===== config.mk =====
export PLATFORM = asap7
export DESIGN_NAME = tile_draw_scheduler_flat
export DESIGN_NICKNAME = d
export VERILOG_FILES = /design/src/rtl/tile_draw_scheduler_if.sv /design/src/rtl/tile_draw_scheduler.sv /design/src/flat_wrapper.sv
export SDC_FILE = /design/constraint.sdc
export NUM_CORES = 1
export LEC_CHECK = 0
export BUFFER_PORTS_ARGS = -buffer_cell BUFx2_ASAP7_75t_R
export CAP_MARGIN = 0
export CORE_AREA = 1 1 10.8 11
export CORNER = TC
export CTS_BUF_LIST = BUFx4_ASAP7_75t_R BUFx8_ASAP7_75t_R BUFx16f_ASAP7_75t_R
export CTS_CLUSTER_SIZE = 40
export DETAILED_ROUTE_END_ITERATION = 16
export DIE_AREA = 0 0 11.8 12
export PLACE_DENSITY = 0.72
export SYNTH_ARGS = -nofsm -noshare
export SYNTH_HDL_FRONTEND = slang
export SYNTH_SLANG_ARGS = --single-unit

===== constraint.sdc =====
# times in ps, capacitances in fF
create_clock -name CLOCK_50 -period 410 [get_ports CLOCK_50]
set_input_delay 20.5 -clock CLOCK_50 [delete_from_list [all_inputs] [get_ports CLOCK_50]]
set_output_delay 20.5 -clock CLOCK_50 [all_outputs]
set_load 10 [all_outputs]

===== src/rtl/tile_draw_scheduler_if.sv =====
// Bundles the requester/drawer-facing signals of the tile draw scheduler.
// The scheduler takes the slave view; the requesters plus drawer take the master view.
interface tile_draw_scheduler_if;
    logic [3:0]  req;
    logic [31:0] req_x;
    logic [27:0] req_y;
    logic [11:0] req_c;
    logic [3:0]  req_au;
    logic [3:0]  ack;
    logic [3:0]  err;
    logic        busy;
    logic [1:0]  grant_id;
    logic        go;
    logic [7:0]  x_out;
    logic [6:0]  y_out;
    logic [2:0]  c_out;
    logic        au_out;
    logic        done;

    modport slave (
        input  req, req_x, req_y, req_c, req_au, done,
        output ack, err, busy, grant_id, go, x_out, y_out, c_out, au_out
    );

    modport master (
        output req, req_x, req_y, req_c, req_au, done,
        input  ack, err, busy, grant_id, go, x_out, y_out, c_out, au_out
    );
endinterface


===== src/rtl/tile_draw_scheduler.sv =====
// Round-robin arbiter that hands one of four draw requests at a time to a 4x4
// square drawer, holds its operands, and reports completion or timeout back.
module tile_draw_scheduler #(
    parameter int unsigned TIMEOUT_CYC = 64
) (
    input  logic                  CLOCK_50,
    input  logic                  reset,
    tile_draw_scheduler_if.slave  bus
);

    localparam int unsigned CNT_W = $clog2(TIMEOUT_CYC) + 1;
    localparam logic [CNT_W-1:0] CNT_LAST = CNT_W'(TIMEOUT_CYC - 1);

    typedef enum logic [2:0] {
        ST_IDLE  = 3'd0,
        ST_ISSUE = 3'd1,
        ST_WAIT  = 3'd2,
        ST_ACK   = 3'd3,
        ST_ABORT = 3'd4
    } state_t;

    function automatic logic [3:0] onehot4(input logic [1:0] id);
        onehot4 = 4'b0001 << id;
    endfunction

    state_t           state_q, state_d;
    logic [1:0]       ptr_q, ptr_d;
    logic [1:0]       grant_q, grant_d;
    logic [CNT_W-1:0] cnt_q, cnt_d;
    logic [7:0]       x_q, x_d;
    logic [6:0]       y_q, y_d;
    logic [2:0]       c_q, c_d;
    logic             au_q, au_d;
    logic             go_q, go_d;
    logic             busy_q, busy_d;
    logic [3:0]       ack_q, ack_d;
    logic [3:0]       err_q, err_d;

    logic             pick_valid_s;
    logic [1:0]       pick_id_s;
    logic [1:0]       idx_s;
    logic [7:0]       x_arr_s [4];
    logic [6:0]       y_arr_s [4];
    logic [2:0]       c_arr_s [4];

    // Unpack the per-requester operand lanes so they can be picked by index.
    always_comb begin
        for (int k = 0; k < 4; k++) begin
            x_arr_s[k] = bus.req_x[8*k +: 8];
            y_arr_s[k] = bus.req_y[7*k +: 7];
            c_arr_s[k] = bus.req_c[3*k +: 3];
        end
    end

    // Round-robin search: first asserted request at or after ptr, wrapping mod 4.
    always_comb begin
        pick_valid_s = 1'b0;
        pick_id_s    = 2'd0;
        idx_s        = 2'd0;
        for (int k = 0; k < 4; k++) begin
            idx_s = ptr_q + 2'(k);
            if (!pick_valid_s && bus.req[idx_s]) begin
                pick_valid_s = 1'b1;
                pick_id_s    = idx_s;
            end else begin
                pick_valid_s = pick_valid_s;
            end
        end
    end

    // Next-state, operand capture and output pulse decode.
    always_comb begin
        state_d = state_q;
        ptr_d   = ptr_q;
        grant_d = grant_q;
        cnt_d   = cnt_q;
        x_d     = x_q;
        y_d     = y_q;
        c_d     = c_q;
        au_d    = au_q;

        case (state_q)
            ST_IDLE: begin
                if (pick_valid_s) begin
                    state_d = ST_ISSUE;
                    grant_d = pick_id_s;
                    ptr_d   = pick_id_s + 2'd1;
                    cnt_d   = {CNT_W{1'b0}};
                    x_d     = x_arr_s[pick_id_s];
                    y_d     = y_arr_s[pick_id_s];
                    c_d     = c_arr_s[pick_id_s];
                    au_d    = bus.req_au[pick_id_s];
                end else begin
                    state_d = ST_IDLE;
                end
            end
            ST_ISSUE: begin
                state_d = ST_WAIT;
                cnt_d   = {CNT_W{1'b0}};
            end
            ST_WAIT: begin
                cnt_d = cnt_q + {{(CNT_W-1){1'b0}}, 1'b1};
                // A done arriving on the last timeout cycle still counts as success.
                if (bus.done) begin
                    state_d = ST_ACK;
                end else if (cnt_d >= CNT_LAST) begin
                    state_d = ST_ABORT;
                end else begin
                    state_d = ST_WAIT;
                end
            end
            ST_ACK: begin
                state_d = ST_IDLE;
            end
            ST_ABORT: begin
                state_d = ST_IDLE;
            end
            default: begin
                state_d = ST_IDLE;
            end
        endcase

        // Outputs are registered from the next state so they line up with it.
        go_d   = (state_d == ST_ISSUE);
        busy_d = (state_d != ST_IDLE);
        ack_d  = (state_d == ST_ACK)   ? onehot4(grant_d) : 4'b0000;
        err_d  = (state_d == ST_ABORT) ? onehot4(grant_d) : 4'b0000;
    end

    // State, operand and output registers.
    always_ff @(posedge CLOCK_50 or posedge reset) begin
        if (reset) begin
            state_q <= ST_IDLE;
            ptr_q   <= 2'd0;
            grant_q <= 2'd0;
            cnt_q   <= {CNT_W{1'b0}};
            x_q     <= 8'd0;
            y_q     <= 7'd0;
            c_q     <= 3'd0;
            au_q    <= 1'b0;
            go_q    <= 1'b0;
            busy_q  <= 1'b0;
            ack_q   <= 4'b0000;
            err_q   <= 4'b0000;
        end else begin
            state_q <= state_d;
            ptr_q   <= ptr_d;
            grant_q <= grant_d;
            cnt_q   <= cnt_d;
            x_q     <= x_d;
            y_q     <= y_d;
            c_q     <= c_d;
            au_q    <= au_d;
            go_q    <= go_d;
            busy_q  <= busy_d;
            ack_q   <= ack_d;
            err_q   <= err_d;
        end
    end

    assign bus.ack      = ack_q;
    assign bus.err      = err_q;
    assign bus.busy     = busy_q;
    assign bus.grant_id = grant_q;
    assign bus.go       = go_q;
    assign bus.x_out    = x_q;
    assign bus.y_out    = y_q;
    assign bus.c_out    = c_q;
    assign bus.au_out   = au_q;

endmodule


===== src/flat_wrapper.sv =====
// flat-port wrapper written by rule: the top's interface ports become plain ports
module tile_draw_scheduler_flat 
#(
    parameter int unsigned TIMEOUT_CYC = 64
)
  (CLOCK_50, reset, bus_req, bus_req_x, bus_req_y, bus_req_c, bus_req_au, bus_done, bus_ack, bus_err, bus_busy, bus_grant_id, bus_go, bus_x_out, bus_y_out, bus_c_out, bus_au_out);
  tile_draw_scheduler_if bus_i ();
  input  logic CLOCK_50;
  input  logic reset;
  input wire logic [$bits(bus_i.req)-1:0] bus_req;
  input wire logic [$bits(bus_i.req_x)-1:0] bus_req_x;
  input wire logic [$bits(bus_i.req_y)-1:0] bus_req_y;
  input wire logic [$bits(bus_i.req_c)-1:0] bus_req_c;
  input wire logic [$bits(bus_i.req_au)-1:0] bus_req_au;
  input wire logic [$bits(bus_i.done)-1:0] bus_done;
  output wire logic [$bits(bus_i.ack)-1:0] bus_ack;
  output wire logic [$bits(bus_i.err)-1:0] bus_err;
  output wire logic [$bits(bus_i.busy)-1:0] bus_busy;
  output wire logic [$bits(bus_i.grant_id)-1:0] bus_grant_id;
  output wire logic [$bits(bus_i.go)-1:0] bus_go;
  output wire logic [$bits(bus_i.x_out)-1:0] bus_x_out;
  output wire logic [$bits(bus_i.y_out)-1:0] bus_y_out;
  output wire logic [$bits(bus_i.c_out)-1:0] bus_c_out;
  output wire logic [$bits(bus_i.au_out)-1:0] bus_au_out;
  assign bus_i.req = bus_req;
  assign bus_i.req_x = bus_req_x;
  assign bus_i.req_y = bus_req_y;
  assign bus_i.req_c = bus_req_c;
  assign bus_i.req_au = bus_req_au;
  assign bus_i.done = bus_done;
  assign bus_ack = bus_i.ack;
  assign bus_err = bus_i.err;
  assign bus_busy = bus_i.busy;
  assign bus_grant_id = bus_i.grant_id;
  assign bus_go = bus_i.go;
  assign bus_x_out = bus_i.x_out;
  assign bus_y_out = bus_i.y_out;
  assign bus_c_out = bus_i.c_out;
  assign bus_au_out = bus_i.au_out;
  tile_draw_scheduler #(.TIMEOUT_CYC(TIMEOUT_CYC)) u_core (.CLOCK_50(CLOCK_50), .reset(reset), .bus(bus_i));
endmodule

==> flow_metrics.env, run 1 <==
export IMPL_vias=3608
export IMPL_tritoncts_clock_tree="done"
export IMPL_design_die_area_sq_um=142
export IMPL_syn_instance_count=297
export IMPL_clock_root_buffer="BUFx4_ASAP7_75t_R"
export IMPL_fin_total_pwr_w=0.000823
export IMPL_yosys_register_bits=43
export IMPL_status="finished with violations"
export IMPL_boundaryPins=114
export IMPL_combinationalPowerShare=0.667
export IMPL_critical_path_peak_fanout=22
export IMPL_timing_critical_path_buf_inv=2
export IMPL_synth_largest_area_cell="DFFASRHQNx1_ASAP7_75t_R"
export IMPL_cts_root_to_sink_buffers=2
export IMPL_worstSetupStartpoint="u_core.ptr_q[1]$_DFFE_PP0P_"
export IMPL_setup_viol=0
export IMPL_grt_first_pass_wirelength_mm=1.63
export IMPL_reg2reg_setup_slack_ps=77
export IMPL_cp_data_required_time_ps=451
export IMPL_crit_chain="INVx1 > AO221x1 > AO21x1 > BUFx6f > AO21x1 > OA222x2"
export IMPL_drc=0
export IMPL_timing_critical_path_slowest_stage_cell="DFFASRHQNx1_ASAP7_75t_R"
export IMPL_viasPerCell=7.03
export IMPL_r2r_start="u_core.ptr_q[1]$_DFFE_PP0P_"
export IMPL_timing_reg2reg_worst_path_depth=6
export IMPL_finClkSkew_ps=3.94
export IMPL_half_perimeter_wire_length_after_detailed_placement_microns=778
export IMPL_multi_input_comb_area_sq_um=21.9
export IMPL_h_tree_depth=2
export IMPL_power_switching_share=0.492
export IMPL_final_layout_fill_cell_count=537
export IMPL_layout_area_seq_sq_um=16.3
export IMPL_grt_total_usage=0.0875
export IMPL_cellLeakagePower_nw=35.3
export IMPL_totalWireLength_mm=1.01
export IMPL_die_h_microns=12
export IMPL_cap_viol_max_count=0
export IMPL_drtPass1Iterations=4
export IMPL_slew_limit_headroom=0.423
export IMPL_p_switching_w=0.000405
export IMPL_gp_congestion=0.540
export IMPL_cts_post_setup_buffers_inserted=0
export IMPL_netlist_area_leader_share=0.387
export IMPL_number_of_distinct_library_cell_variants_in_the_gate_level_netlist_after_synthesis=32
export IMPL_fmax_mhz=3000
export IMPL_power_density_mw_per_mm2=15300
export IMPL_cts_num_sinks=43
export IMPL_placement_io_buffers=113
export IMPL_seq_power_share=0.243
export IMPL_min_from="bus_done"
export IMPL_grt_max_degree=44
export IMPL_wl_per_cell_microns=1.96
export IMPL_num_antenna_cells=0
export IMPL_first_iter_violations=124
export IMPL_ys_seq_area_frac=0.387
export IMPL_timing_critical_path_arrival_ps=374
export IMPL_rr_endpoint="u_core.bus.x_out[5]$_DFFE_PP0P_"
export IMPL_floorplan_core_area_sq_um=95.0
export IMPL_worst_hold_path_num_cells=3
export IMPL_fin_worst_hold_slack_ps=-0.821
export IMPL_failed_checks="hold timing"
export IMPL_clock_latency_at_the_later_pin_of_the_worst_skew_pair_ps=58
export IMPL_synthTopCellsByArea="DFFASRHQNx1_ASAP7_75t_R (39%), AO21x1_ASAP7_75t_R (6.8%), OA211x2_ASAP7_75t_R (6.6%)"
export IMPL_critical_path_startpoint_type="flop"
export IMPL_share_of_cells_above_drive_strength_1=0.474
export IMPL_synth_area_per_cell_sq_um=0.142
export IMPL_flow_area_growth_from_synthesis_pct=27.6
export IMPL_worst_path_largest_cell_delay_ps=84
export IMPL_clkSlewWorstSetupHoldPaths_ps=26
export IMPL_grt_setup_unrepaired="no"
export IMPL_start_util=0.444
export IMPL_synth_area_sq_um=42.2
export IMPL_ys_warn_count=1
export IMPL_synth_top_cells_by_count="INVx1_ASAP7_75t_R (45), DFFASRHQNx1_ASAP7_75t_R (43), AO21x1_ASAP7_75t_R (33), OA211x2_ASAP7_75t_R (24)"
export IMPL_cp_common_cell="AO21x1_ASAP7_75t_R"
export IMPL_hold_buffers=1
export IMPL_postSynth_topFlopCell="DFFASRHQNx1_ASAP7_75t_R"
export IMPL_grt_remaining_overflow=0
export IMPL_placement_rows=36
export IMPL_setup_worst_path_end_class="flop"
export IMPL_internal_power_w=0.000418
export IMPL_timing_final_hold_violations=4
export IMPL_async_flop_share=1.00
export IMPL_pwr_share_clk=0.090
export IMPL_layout_nets=523
export IMPL_postRouteAntennaNets=0
export IMPL_report_final_slew_viol_count=0
export IMPL_min_to="u_core.bus.ack[0]$_DFF_PP0_"
export IMPL_die_w_microns=11.8
export IMPL_vdd_ir_drop_worst_v=0.00427
export IMPL_post_cts_resized_instances=0
export IMPL_grt_pass1_vias=3432
export IMPL_post_route_min_period_ps=333
export IMPL_timing_setup_tns_ps=0
export IMPL_yosysMostFrequentCell="INVx1_ASAP7_75t_R"
export IMPL_criticalPathCategory="reg -> reg"
export IMPL_worstHoldPathType="in -> reg"
export IMPL_post_route_period_util=0.812
export IMPL_kind_of_cell_adding_the_most_delay_to_the_critical_path="compound AO/OA/AOI/OAI gates"
export IMPL_tritoncts_num_buffers=5
export IMPL_transition_at_the_pin_with_the_smallest_max_transition_slack_ps=185
-- per-layer routing --
layer  vias to the layer above  global-route usage  wire length, microns
M2                        1894               0.192                   349
M4                          84              0.0289                   109
M1                        1347                   -                     -
M5                           0              0.0425                    75
M7                           -                   0                     0
M3                         283               0.168                   471
M6                           0                   0                     0
-- power groups by stage --
stage | registers (W) | clock network (W) | logic (W)
2_1_floorplan | 0.000197 | 0 | 0.000475
3_3_place_gp | 0.000202 | 0 | 0.000544
3_5_place_dp | 0.000203 | 0 | 0.000548
4_1_cts | 0.000200 | 0.0000738 | 0.000548
5_1_grt | 0.000202 | 0.0000773 | 0.000570
6_report | 0.000200 | 0.0000737 | 0.000549
-- stage by stage --
stage | instances | area, sq um | worst slack (ps) | hold slack, ps | util
final | 513 | 53.8 | 77.1 | -0.821 | 0.566
after global routing | 513 | 53.8 | 66.0 | 0.101 | 0.566
after CTS | 513 | 53.8 | 81.2 | 1.21 | 0.566
after detailed placement | 504 | 52.9 | 83.6 | 48.4 | 0.557
after global placement | 504 | 52.9 | 90.2 | 48.6 | 0.557
after floorplan | 339 | 44.0 | 115 | 22.3 | -
-- logic make-up (layout without fill, tap and decap cells) --
| logic type | count (synthesis) | count (layout) | synth area share |
|---|---|---|---|
| and+or+nand+nor | 62 | 62 | 0.140 |
| AOI/OAI and AO/OA | 119 | 119 | 0.375 |
| other | 1 | 43 | 0.00104 |
| xor gates and xnor gates | 1 | 1 | 0.00380 |
| buffers and inverters | 71 | 173 | 0.0937 |
| DFF | 43 | 43 | 0.387 |
-- worst max-delay path by stage --
| stage | depth (start not counted) | end | slack (ps) |
|---|---|---|---|
| after floorplan | 6 | u_core.bus.y_out[1]$_DFFE_PP0P_ | 115 |
| after global placement | 6 | u_core.bus.c_out[2]$_DFFE_PP0P_ | 90 |
| after detailed placement | 6 | u_core.bus.x_out[7]$_DFFE_PP0P_ | 84 |
| after CTS | 6 | u_core.bus.x_out[5]$_DFFE_PP0P_ | 81 |
| after global routing | 6 | u_core.bus.x_out[7]$_DFFE_PP0P_ | 66 |
| final | 6 | u_core.bus.x_out[5]$_DFFE_PP0P_ | 77 |
-- layout make-up --
cell class / instances / area share
clock buffer: 6 / 0.0127
clock inverter: 2 / 0.00244
inverter: 48 / 0.0407
multi-input combinational: 182 / 0.407
sequential: 43 / 0.303
tap: 72 / 0.0390
tie: 43 / 0.0350
timing repair buffer: 117 / 0.160
-- flip-flops by register name, summed over array words and instances, names as in the netlist --
register,cells
u_core.bus.x_out,8
u_core.bus.au_out,1
u_core.bus.y_out,7
u_core.bus.ack,4
u_core.bus.c_out,3
u_core.bus.err,4
u_core.bus.go,1
u_core.state_q,3
u_core.bus.grant_id,2
u_core.cnt_q,7
u_core.bus.busy,1
u_core.ptr_q,2
-- tightest hold or removal path, delay by kind of cell --
family | cells | cell delay (ps)
buffers and inverters | 2 | 37
and+or+nand+nor | 1 | 17
-- cells in the final DEF (no fill, tap or decap) --
cell type	netlist	routed
BUFx2_ASAP7_75t_R	20	114
INVx1_ASAP7_75t_R	45	44
DFFASRHQNx1_ASAP7_75t_R	43	43
TIEHIx1_ASAP7_75t_R	1	43
AO21x1_ASAP7_75t_R	33	33
OA211x2_ASAP7_75t_R	24	24
AND4x1_ASAP7_75t_R	20	20
OA21x2_ASAP7_75t_R	13	13
OA222x2_ASAP7_75t_R	11	11
AND3x1_ASAP7_75t_R	10	10
AO211x2_ASAP7_75t_R	10	10
AO221x1_ASAP7_75t_R	8	8
AND2x2_ASAP7_75t_R	8	8
NAND2x1_ASAP7_75t_R	7	7
AO31x2_ASAP7_75t_R	7	7
OAI21x1_ASAP7_75t_R	5	5
OR3x1_ASAP7_75t_R	5	5
BUFx4_ASAP7_75t_R	0	5
OR4x1_ASAP7_75t_R	4	4
INVx2_ASAP7_75t_R	2	4
NOR2x1_ASAP7_75t_R	3	3
OR2x2_ASAP7_75t_R	3	3
AO32x1_ASAP7_75t_R	3	3
AOI221x1_ASAP7_75t_R	2	2
BUFx3_ASAP7_75t_R	2	2
NAND2x2_ASAP7_75t_R	1	1
INVx4_ASAP7_75t_R	1	1
AOI21x1_ASAP7_75t_R	1	1
AO222x2_ASAP7_75t_R	1	1
AO21x2_ASAP7_75t_R	1	1
XNOR2x2_ASAP7_75t_R	1	1
NOR3x1_ASAP7_75t_R	1	1
BUFx8_ASAP7_75t_R	0	1
INVx3_ASAP7_75t_R	0	1
BUFx6f_ASAP7_75t_R	1	1
Note: power is estimated with default switching activity, not from simulation.
==> run 2, diff against run 1 <==
==> constraint.sdc (replaced) <==
# times in ps, capacitances in fF
create_clock -name CLOCK_50 -period 339 [get_ports CLOCK_50]
set_input_delay 16.95 -clock CLOCK_50 [delete_from_list [all_inputs] [get_ports CLOCK_50]]
set_output_delay 16.95 -clock CLOCK_50 [all_outputs]
set_load 10 [all_outputs]
==> flow_metrics.env, run 2 (synthesis gave the netlist of run 1 again) <==
export IMPL_viasPerCell=7.00
export IMPL_h_tree_depth=2
export IMPL_internal_power_w=0.000508
export IMPL_vias=3619
export IMPL_most_utilized_layer_in_the_global_route_result="M2"
export IMPL_half_perimeter_wire_length_after_detailed_placement_microns=772
export IMPL_finClkSkew_ps=2.76
export IMPL_transition_at_the_pin_with_the_smallest_max_transition_slack_ps=190
export IMPL_flow_area_growth_from_synthesis_pct=28.2
export IMPL_fmax_mhz=3230
export IMPL_drtPass1Iterations=4
export IMPL_tritoncts_num_buffers=5
export IMPL_clock_latency_at_the_later_pin_of_the_worst_skew_pair_ps=56
export IMPL_setup_viol=0
export IMPL_start_util=0.444
export IMPL_power_switching_share=0.488
export IMPL_boundaryPins=114
export IMPL_combinationalPowerShare=0.672
export IMPL_first_iter_violations=127
export IMPL_wl_per_cell_microns=1.90
export IMPL_grt_max_degree=44
export IMPL_design_die_area_sq_um=142
export IMPL_p_switching_w=0.000484
export IMPL_cp_data_required_time_ps=378
export IMPL_place_worst_setup_slack_ps=35.1
export IMPL_cts_root_to_sink_buffers=2
export IMPL_post_route_min_period_ps=310
export IMPL_placement_rows=36
export IMPL_status="finished with violations"
export IMPL_largest_reg_flops=8
export IMPL_pwr_share_clk=0.084
export IMPL_cellLeakagePower_nw=35.6
export IMPL_worstHoldPathType="in -> async"
export IMPL_die_w_microns=11.8
export IMPL_layout_nets=528
export IMPL_totalWireLength_microns=980
export IMPL_grt_first_pass_wirelength_mm=1.59
export IMPL_grt_setup_unrepaired="no"
export IMPL_placed_cells=507
export IMPL_grt_pass1_vias=3390
export IMPL_criticalPathCategory="reg -> reg"
export IMPL_clock_root_buffer="BUFx4_ASAP7_75t_R"
export IMPL_most_frequent_cells_in_the_layout="BUFx2_ASAP7_75t_R (116), INVx1_ASAP7_75t_R (44), DFFASRHQNx1_ASAP7_75t_R (43), TIEHIx1_ASAP7_75t_R (43), AO21x1_ASAP7_75t_R (33)"
export IMPL_grtUsagem3=0.159
export IMPL_final_layout_fill_cell_count=521
export IMPL_final_common_cell="BUFx2_ASAP7_75t_R"
export IMPL_grt_use_m4=0.0292
export IMPL_postRouteAntennaNets=0
export IMPL_grt_util_m2=0.189
export IMPL_critical_path_startpoint_type="flop"
export IMPL_fin_worst_hold_slack_ps=-2.35
export IMPL_vdd_ir_drop_worst_v=0.00459
export IMPL_gp_congestion=0.542
export IMPL_worst_slack_ps=29.3
export IMPL_clkSlewWorstSetupHoldPaths_ps=24
export IMPL_post_route_period_util=0.914
export IMPL_die_h_microns=12
export IMPL_placement_io_buffers=113
export IMPL_timing_setup_tns_ps=0
export IMPL_share_of_cells_above_drive_strength_1=0.479
export IMPL_slew_limit_headroom=0.405
export IMPL_critical_path_peak_fanout=16
export IMPL_floorplan_core_area_sq_um=95.0
export IMPL_failed_checks="hold timing"
export IMPL_cap_viol_max_count=0
export IMPL_timing_critical_path_arrival_ps=349
export IMPL_setup_worst_path_end_class="flop"
export IMPL_power_density_mw_per_mm2=18400
export IMPL_grt_remaining_overflow=0
export IMPL_num_antenna_cells=0
export IMPL_timing_final_hold_violations=3
export IMPL_drc=0
export IMPL_grt_total_usage=0.0849
export IMPL_final_instance_count_excl_fill=517
export IMPL_seq_power_share=0.244
export IMPL_tritoncts_clock_tree="done"
export IMPL_report_final_slew_viol_count=0
export IMPL_post_cts_resized_instances=0
export IMPL_cts_num_sinks=43
run 2: path summary, 6_finish.rpt:
| check | start | to | slack, ps | cells after the start |
|---|---|---|---|---|
| max reg2reg | u_core.state_q[1]$_DFF_PP0_ | u_core.bus.x_out[5]$_DFFE_PP0P_ | 29 | 5 |
| max | u_core.state_q[1]$_DFF_PP0_ | u_core.bus.x_out[5]$_DFFE_PP0P_ | 29 | 5 |
| max in group asynchronous | reset | u_core.bus.grant_id[1]$_DFF_PP0_ | 299 | 2 |
| min in group CLOCK_50 | bus_req_y[9] | u_core.bus.y_out[2]$_DFFE_PP0P_ | 2 | 3 |
| min reg2reg | u_core.cnt_q[6]$_DFFE_PP0P_ | u_core.cnt_q[6]$_DFFE_PP0P_ | 65 | 1 |
| min | reset | u_core.cnt_q[4]$_DFFE_PP0P_ | -2 | 2 |
run 2: critical path, stage by stage, from the launching register on:
cell and delay (ps):
DFFASRHQNx1_ASAP7_75t_R 81, AND3x1_ASAP7_75t_R 38, NAND2x2_ASAP7_75t_R 37, INVx4_ASAP7_75t_R 32, NAND2x1_ASAP7_75t_R 54, OA222x2_ASAP7_75t_R 47
run 2: area by class of cell:
type                            instances  area [sq um]  area share
Multi-Input combinational cell        182          21.9       0.405
Sequential cell                        43          16.3       0.302
Timing Repair Buffer                  122          8.98       0.166
Inverter                               48          2.19      0.0405
Tap cell                               72          2.10      0.0388
Tie cell                               43          1.88      0.0348
Clock buffer                            6         0.685      0.0127
Clock inverter                          1        0.0583     0.00108
run 2: timing repair:
item	4_1_cts	5_1_grt
endpoints found under the hold margin	5	1
hold buffers	2	1
setup buffers	0	0
run 2: routing by layer:
layer / vias to the layer above / routed length [microns]
M4: 75 / 125
M3: 290 / 454
M2: 1898 / 323
M7: - / 0
M1: 1356 / -
M5: 0 / 76
M6: 0 / 0
run 2: power by group through the flow:
stage,combinational (W),clock [W],sequential (W)
after global placement,0.000663,0,0.000245
after floorplan,0.000575,0,0.000239
final,0.000667,0.0000835,0.000242
after CTS,0.000667,0.0000851,0.000242
after detailed placement,0.000666,0,0.000246
after global routing,0.000692,0.0000900,0.000245
run 2: metrics by stage:
step,total power (W),cell area (sq um),utilization,hold slack (ps)
floorplan,0.000813,44.0,-,18.8
global placement,0.000907,53.1,0.559,44.7
detailed placement,0.000911,53.1,0.559,44.4
CTS,0.000994,54.0,0.568,1.25
global route,0.00103,54.1,0.569,0.217
finish,0.000992,54.1,0.569,-2.35
==> run 3, diff against run 2 <==
--- a/config.mk
+++ b/config.mk
@@ -5,15 +5,16 @@
 export SDC_FILE = /design/constraint.sdc
 export NUM_CORES = 1
 export LEC_CHECK = 0
-export BUFFER_PORTS_ARGS = -buffer_cell BUFx2_ASAP7_75t_R
+export BUFFER_PORTS_ARGS = -buffer_cell BUFx3_ASAP7_75t_R
 export CAP_MARGIN = 0
-export CORE_AREA = 1 1 10.8 11
+export CORE_AREA = 1 1 10.3 10.5
 export CORNER = TC
 export CTS_BUF_LIST = BUFx4_ASAP7_75t_R BUFx8_ASAP7_75t_R BUFx16f_ASAP7_75t_R
 export CTS_CLUSTER_SIZE = 40
 export DETAILED_ROUTE_END_ITERATION = 16
-export DIE_AREA = 0 0 11.8 12
-export PLACE_DENSITY = 0.72
+export DIE_AREA = 0 0 11.3 11.5
+export PLACE_DENSITY = 0.79
+export SLEW_MARGIN = 10
 export SYNTH_ARGS = -nofsm -noshare
 export SYNTH_HDL_FRONTEND = slang
 export SYNTH_SLANG_ARGS = --single-unit
==> flow_metrics.env, run 3 (synthesis gave the netlist of run 1 again) <==
export IMPL_final_common_cell="BUFx3_ASAP7_75t_R"
export IMPL_p_switching_w=0.000493
export IMPL_half_perimeter_wire_length_after_detailed_placement_microns=783
export IMPL_post_route_period_util=0.947
export IMPL_cts_num_sinks=43
export IMPL_layout_area_seq_sq_um=16.3
export IMPL_final_layout_fill_cell_count=456
export IMPL_fin_total_pwr_w=0.00103
export IMPL_combinationalPowerShare=0.682
export IMPL_fin_worst_hold_slack_ps=-1.93
export IMPL_flow_area_growth_from_synthesis_pct=33.3
export IMPL_totalWireLength_mm=1.01
export IMPL_multi_input_comb_area_sq_um=21.9
export IMPL_vias=3666
export IMPL_fmax_mhz=3120
export IMPL_largest_reg_flops=8
export IMPL_first_iter_violations=158
export IMPL_drtPass1Iterations=4
export IMPL_timing_reg2reg_worst_path_depth=7
export IMPL_viasPerCell=7.02
export IMPL_clock_latency_at_the_later_pin_of_the_worst_skew_pair_ps=57
export IMPL_power_switching_share=0.481
export IMPL_grt_pass1_vias=3402
export IMPL_cellLeakagePower_nw=40.3
export IMPL_tritoncts_num_buffers=5
export IMPL_cts_root_to_sink_buffers=2
export IMPL_most_frequent_cells_in_the_layout="BUFx3_ASAP7_75t_R (119), INVx1_ASAP7_75t_R (44), DFFASRHQNx1_ASAP7_75t_R (43), TIEHIx1_ASAP7_75t_R (43), AO21x1_ASAP7_75t_R (33)"
export IMPL_placement_rows=34
export IMPL_die_w_microns=11.3
export IMPL_die_h_microns=11.5
export IMPL_vdd_ir_drop_worst_v=0.00499
export IMPL_drt_m2_wl_microns=339
export IMPL_grt_setup_unrepaired="no"
export IMPL_dr_wl_m4_microns=110
export IMPL_h_tree_depth=2
export IMPL_internal_power_w=0.000532
export IMPL_finClkSkew_ps=4.03
export IMPL_placement_io_buffers=113
export IMPL_critical_path_peak_fanout=16
export IMPL_critical_path_startpoint_type="flop"
export IMPL_setup_worst_path_end_class="flop"
export IMPL_gp_congestion=0.541
export IMPL_grt_first_pass_wirelength_mm=1.64
export IMPL_timing_final_hold_violations=6
export IMPL_grt_remaining_overflow=0
export IMPL_end_of_flow_core_utilization=0.663
export IMPL_share_of_cells_above_drive_strength_1=0.489
export IMPL_cap_viol_max_count=0
export IMPL_clock_root_buffer="BUFx4_ASAP7_75t_R"
export IMPL_timing_critical_path_arrival_ps=361
export IMPL_slew_limit_headroom=0.422
export IMPL_timing_setup_tns_ps=0
export IMPL_criticalPathCategory="reg -> reg"
export IMPL_post_route_min_period_ps=321
export IMPL_post_cts_resized_instances=0
export IMPL_failed_checks="hold timing"
export IMPL_report_final_slew_viol_count=0
export IMPL_num_antenna_cells=0
export IMPL_setup_viol=0
export IMPL_tritoncts_clock_tree="done"
export IMPL_post_dp_cell_area_sq_um=54.6
export IMPL_grt_max_degree=44
export IMPL_status="finished with violations"
export IMPL_grt_total_usage=0.0961
export IMPL_clkSlewWorstSetupHoldPaths_ps=25
export IMPL_transition_at_the_pin_with_the_smallest_max_transition_slack_ps=185
export IMPL_wl_m3_microns=473
export IMPL_start_util=0.497
export IMPL_wl_per_cell_microns=1.93
export IMPL_placed_cells=503
export IMPL_finalInstanceArea_sq_um=56.2
export IMPL_worstHoldPathType="in -> async"
export IMPL_floorplan_core_area_sq_um=84.8
export IMPL_seq_power_share=0.236
export IMPL_power_density_mw_per_mm2=18200
export IMPL_top_signal_layer_used="M5"
export IMPL_boundaryPins=114
export IMPL_pwr_share_clk=0.081
export IMPL_layout_nets=536
export IMPL_design_die_area_sq_um=130
export IMPL_drc=0
export IMPL_final_instance_count_excl_fill=522
export IMPL_cp_data_required_time_ps=379
export IMPL_postRouteAntennaNets=0
## run 3: cell count changes in the layout (fill, tap and decap cells not counted), sizes merged
cell / before / now
INV: 49 / 50
BUF: 128 / 136
## run 3: final timing paths
check                                       startpoint                                to  slack [ps]
max in group asynchronous                        reset  u_core.bus.grant_id[1]$_DFF_PP0_         304
setup / recovery           u_core.ptr_q[1]$_DFFE_PP0P_   u_core.bus.c_out[0]$_DFFE_PP0P_          18
min in group CLOCK_50                     bus_req_y[3]   u_core.bus.y_out[3]$_DFFE_PP0P_         0.5
setup reg to reg           u_core.ptr_q[1]$_DFFE_PP0P_   u_core.bus.c_out[0]$_DFFE_PP0P_          18
hold / removal                                   reset       u_core.cnt_q[6]$_DFFE_PP0P_          -2
hold reg to reg            u_core.cnt_q[6]$_DFFE_PP0P_       u_core.cnt_q[6]$_DFFE_PP0P_          65
## run 3: power groups by stage
| stage | clock (W) | sequential [W] | combinational, W |
|---|---|---|---|
| 6_report | 0.0000833 | 0.000242 | 0.000700 |
| 5_1_grt | 0.0000881 | 0.000245 | 0.000724 |
| 4_1_cts | 0.0000837 | 0.000242 | 0.000695 |
| 3_5_place_dp | 0 | 0.000246 | 0.000690 |
| 3_3_place_gp | 0 | 0.000245 | 0.000684 |
| 2_1_floorplan | 0 | 0.000239 | 0.000575 |
## run 3: timing repair
| action | 4_1_cts | 5_1_grt |
|---|---|---|
| setup buffers | 0 | 0 |
| hold buffers | 8 | 3 |
| hold endpoints to repair | 9 | 2 |
## run 3: layer usage
layer,up-vias,track usage
M1,1373,-
M2,1924,0.215
M3,295,0.180
M4,74,0.0328
M5,0,0.0491
M6,0,0
M7,-,0
## run 3: metrics by stage
step | setup WS [ps] | hold slack (ps)
final | 18.1 | -1.93
after detailed placement | 42.3 | 41.3
after global routing | 17.7 | 0.00711
after CTS | 27.4 | 0.0579
after global placement | 40.6 | 41.4
after floorplan | 44.1 | 18.8
## run 3: critical path, stage by stage (launching register included)
cell and delay, ps:
DFFASRHQNx1_ASAP7_75t_R 84, INVx1_ASAP7_75t_R 35, AO211x2_ASAP7_75t_R 42, AO21x1_ASAP7_75t_R 26, BUFx3_ASAP7_75t_R 36, AO221x1_ASAP7_75t_R 38, AO31x2_ASAP7_75t_R 22, BUFx2_ASAP7_75t_R 17
## run 3: cell type report
cell class | instances | share of cell area
inverter | 48 | 0.0389
tie | 43 | 0.0335
clock buffer | 6 | 0.0109
tap | 68 | 0.0353
clock inverter | 2 | 0.00259
multi-input combinational | 182 | 0.389
timing repair buffer | 130 | 0.200
sequential | 43 | 0.290
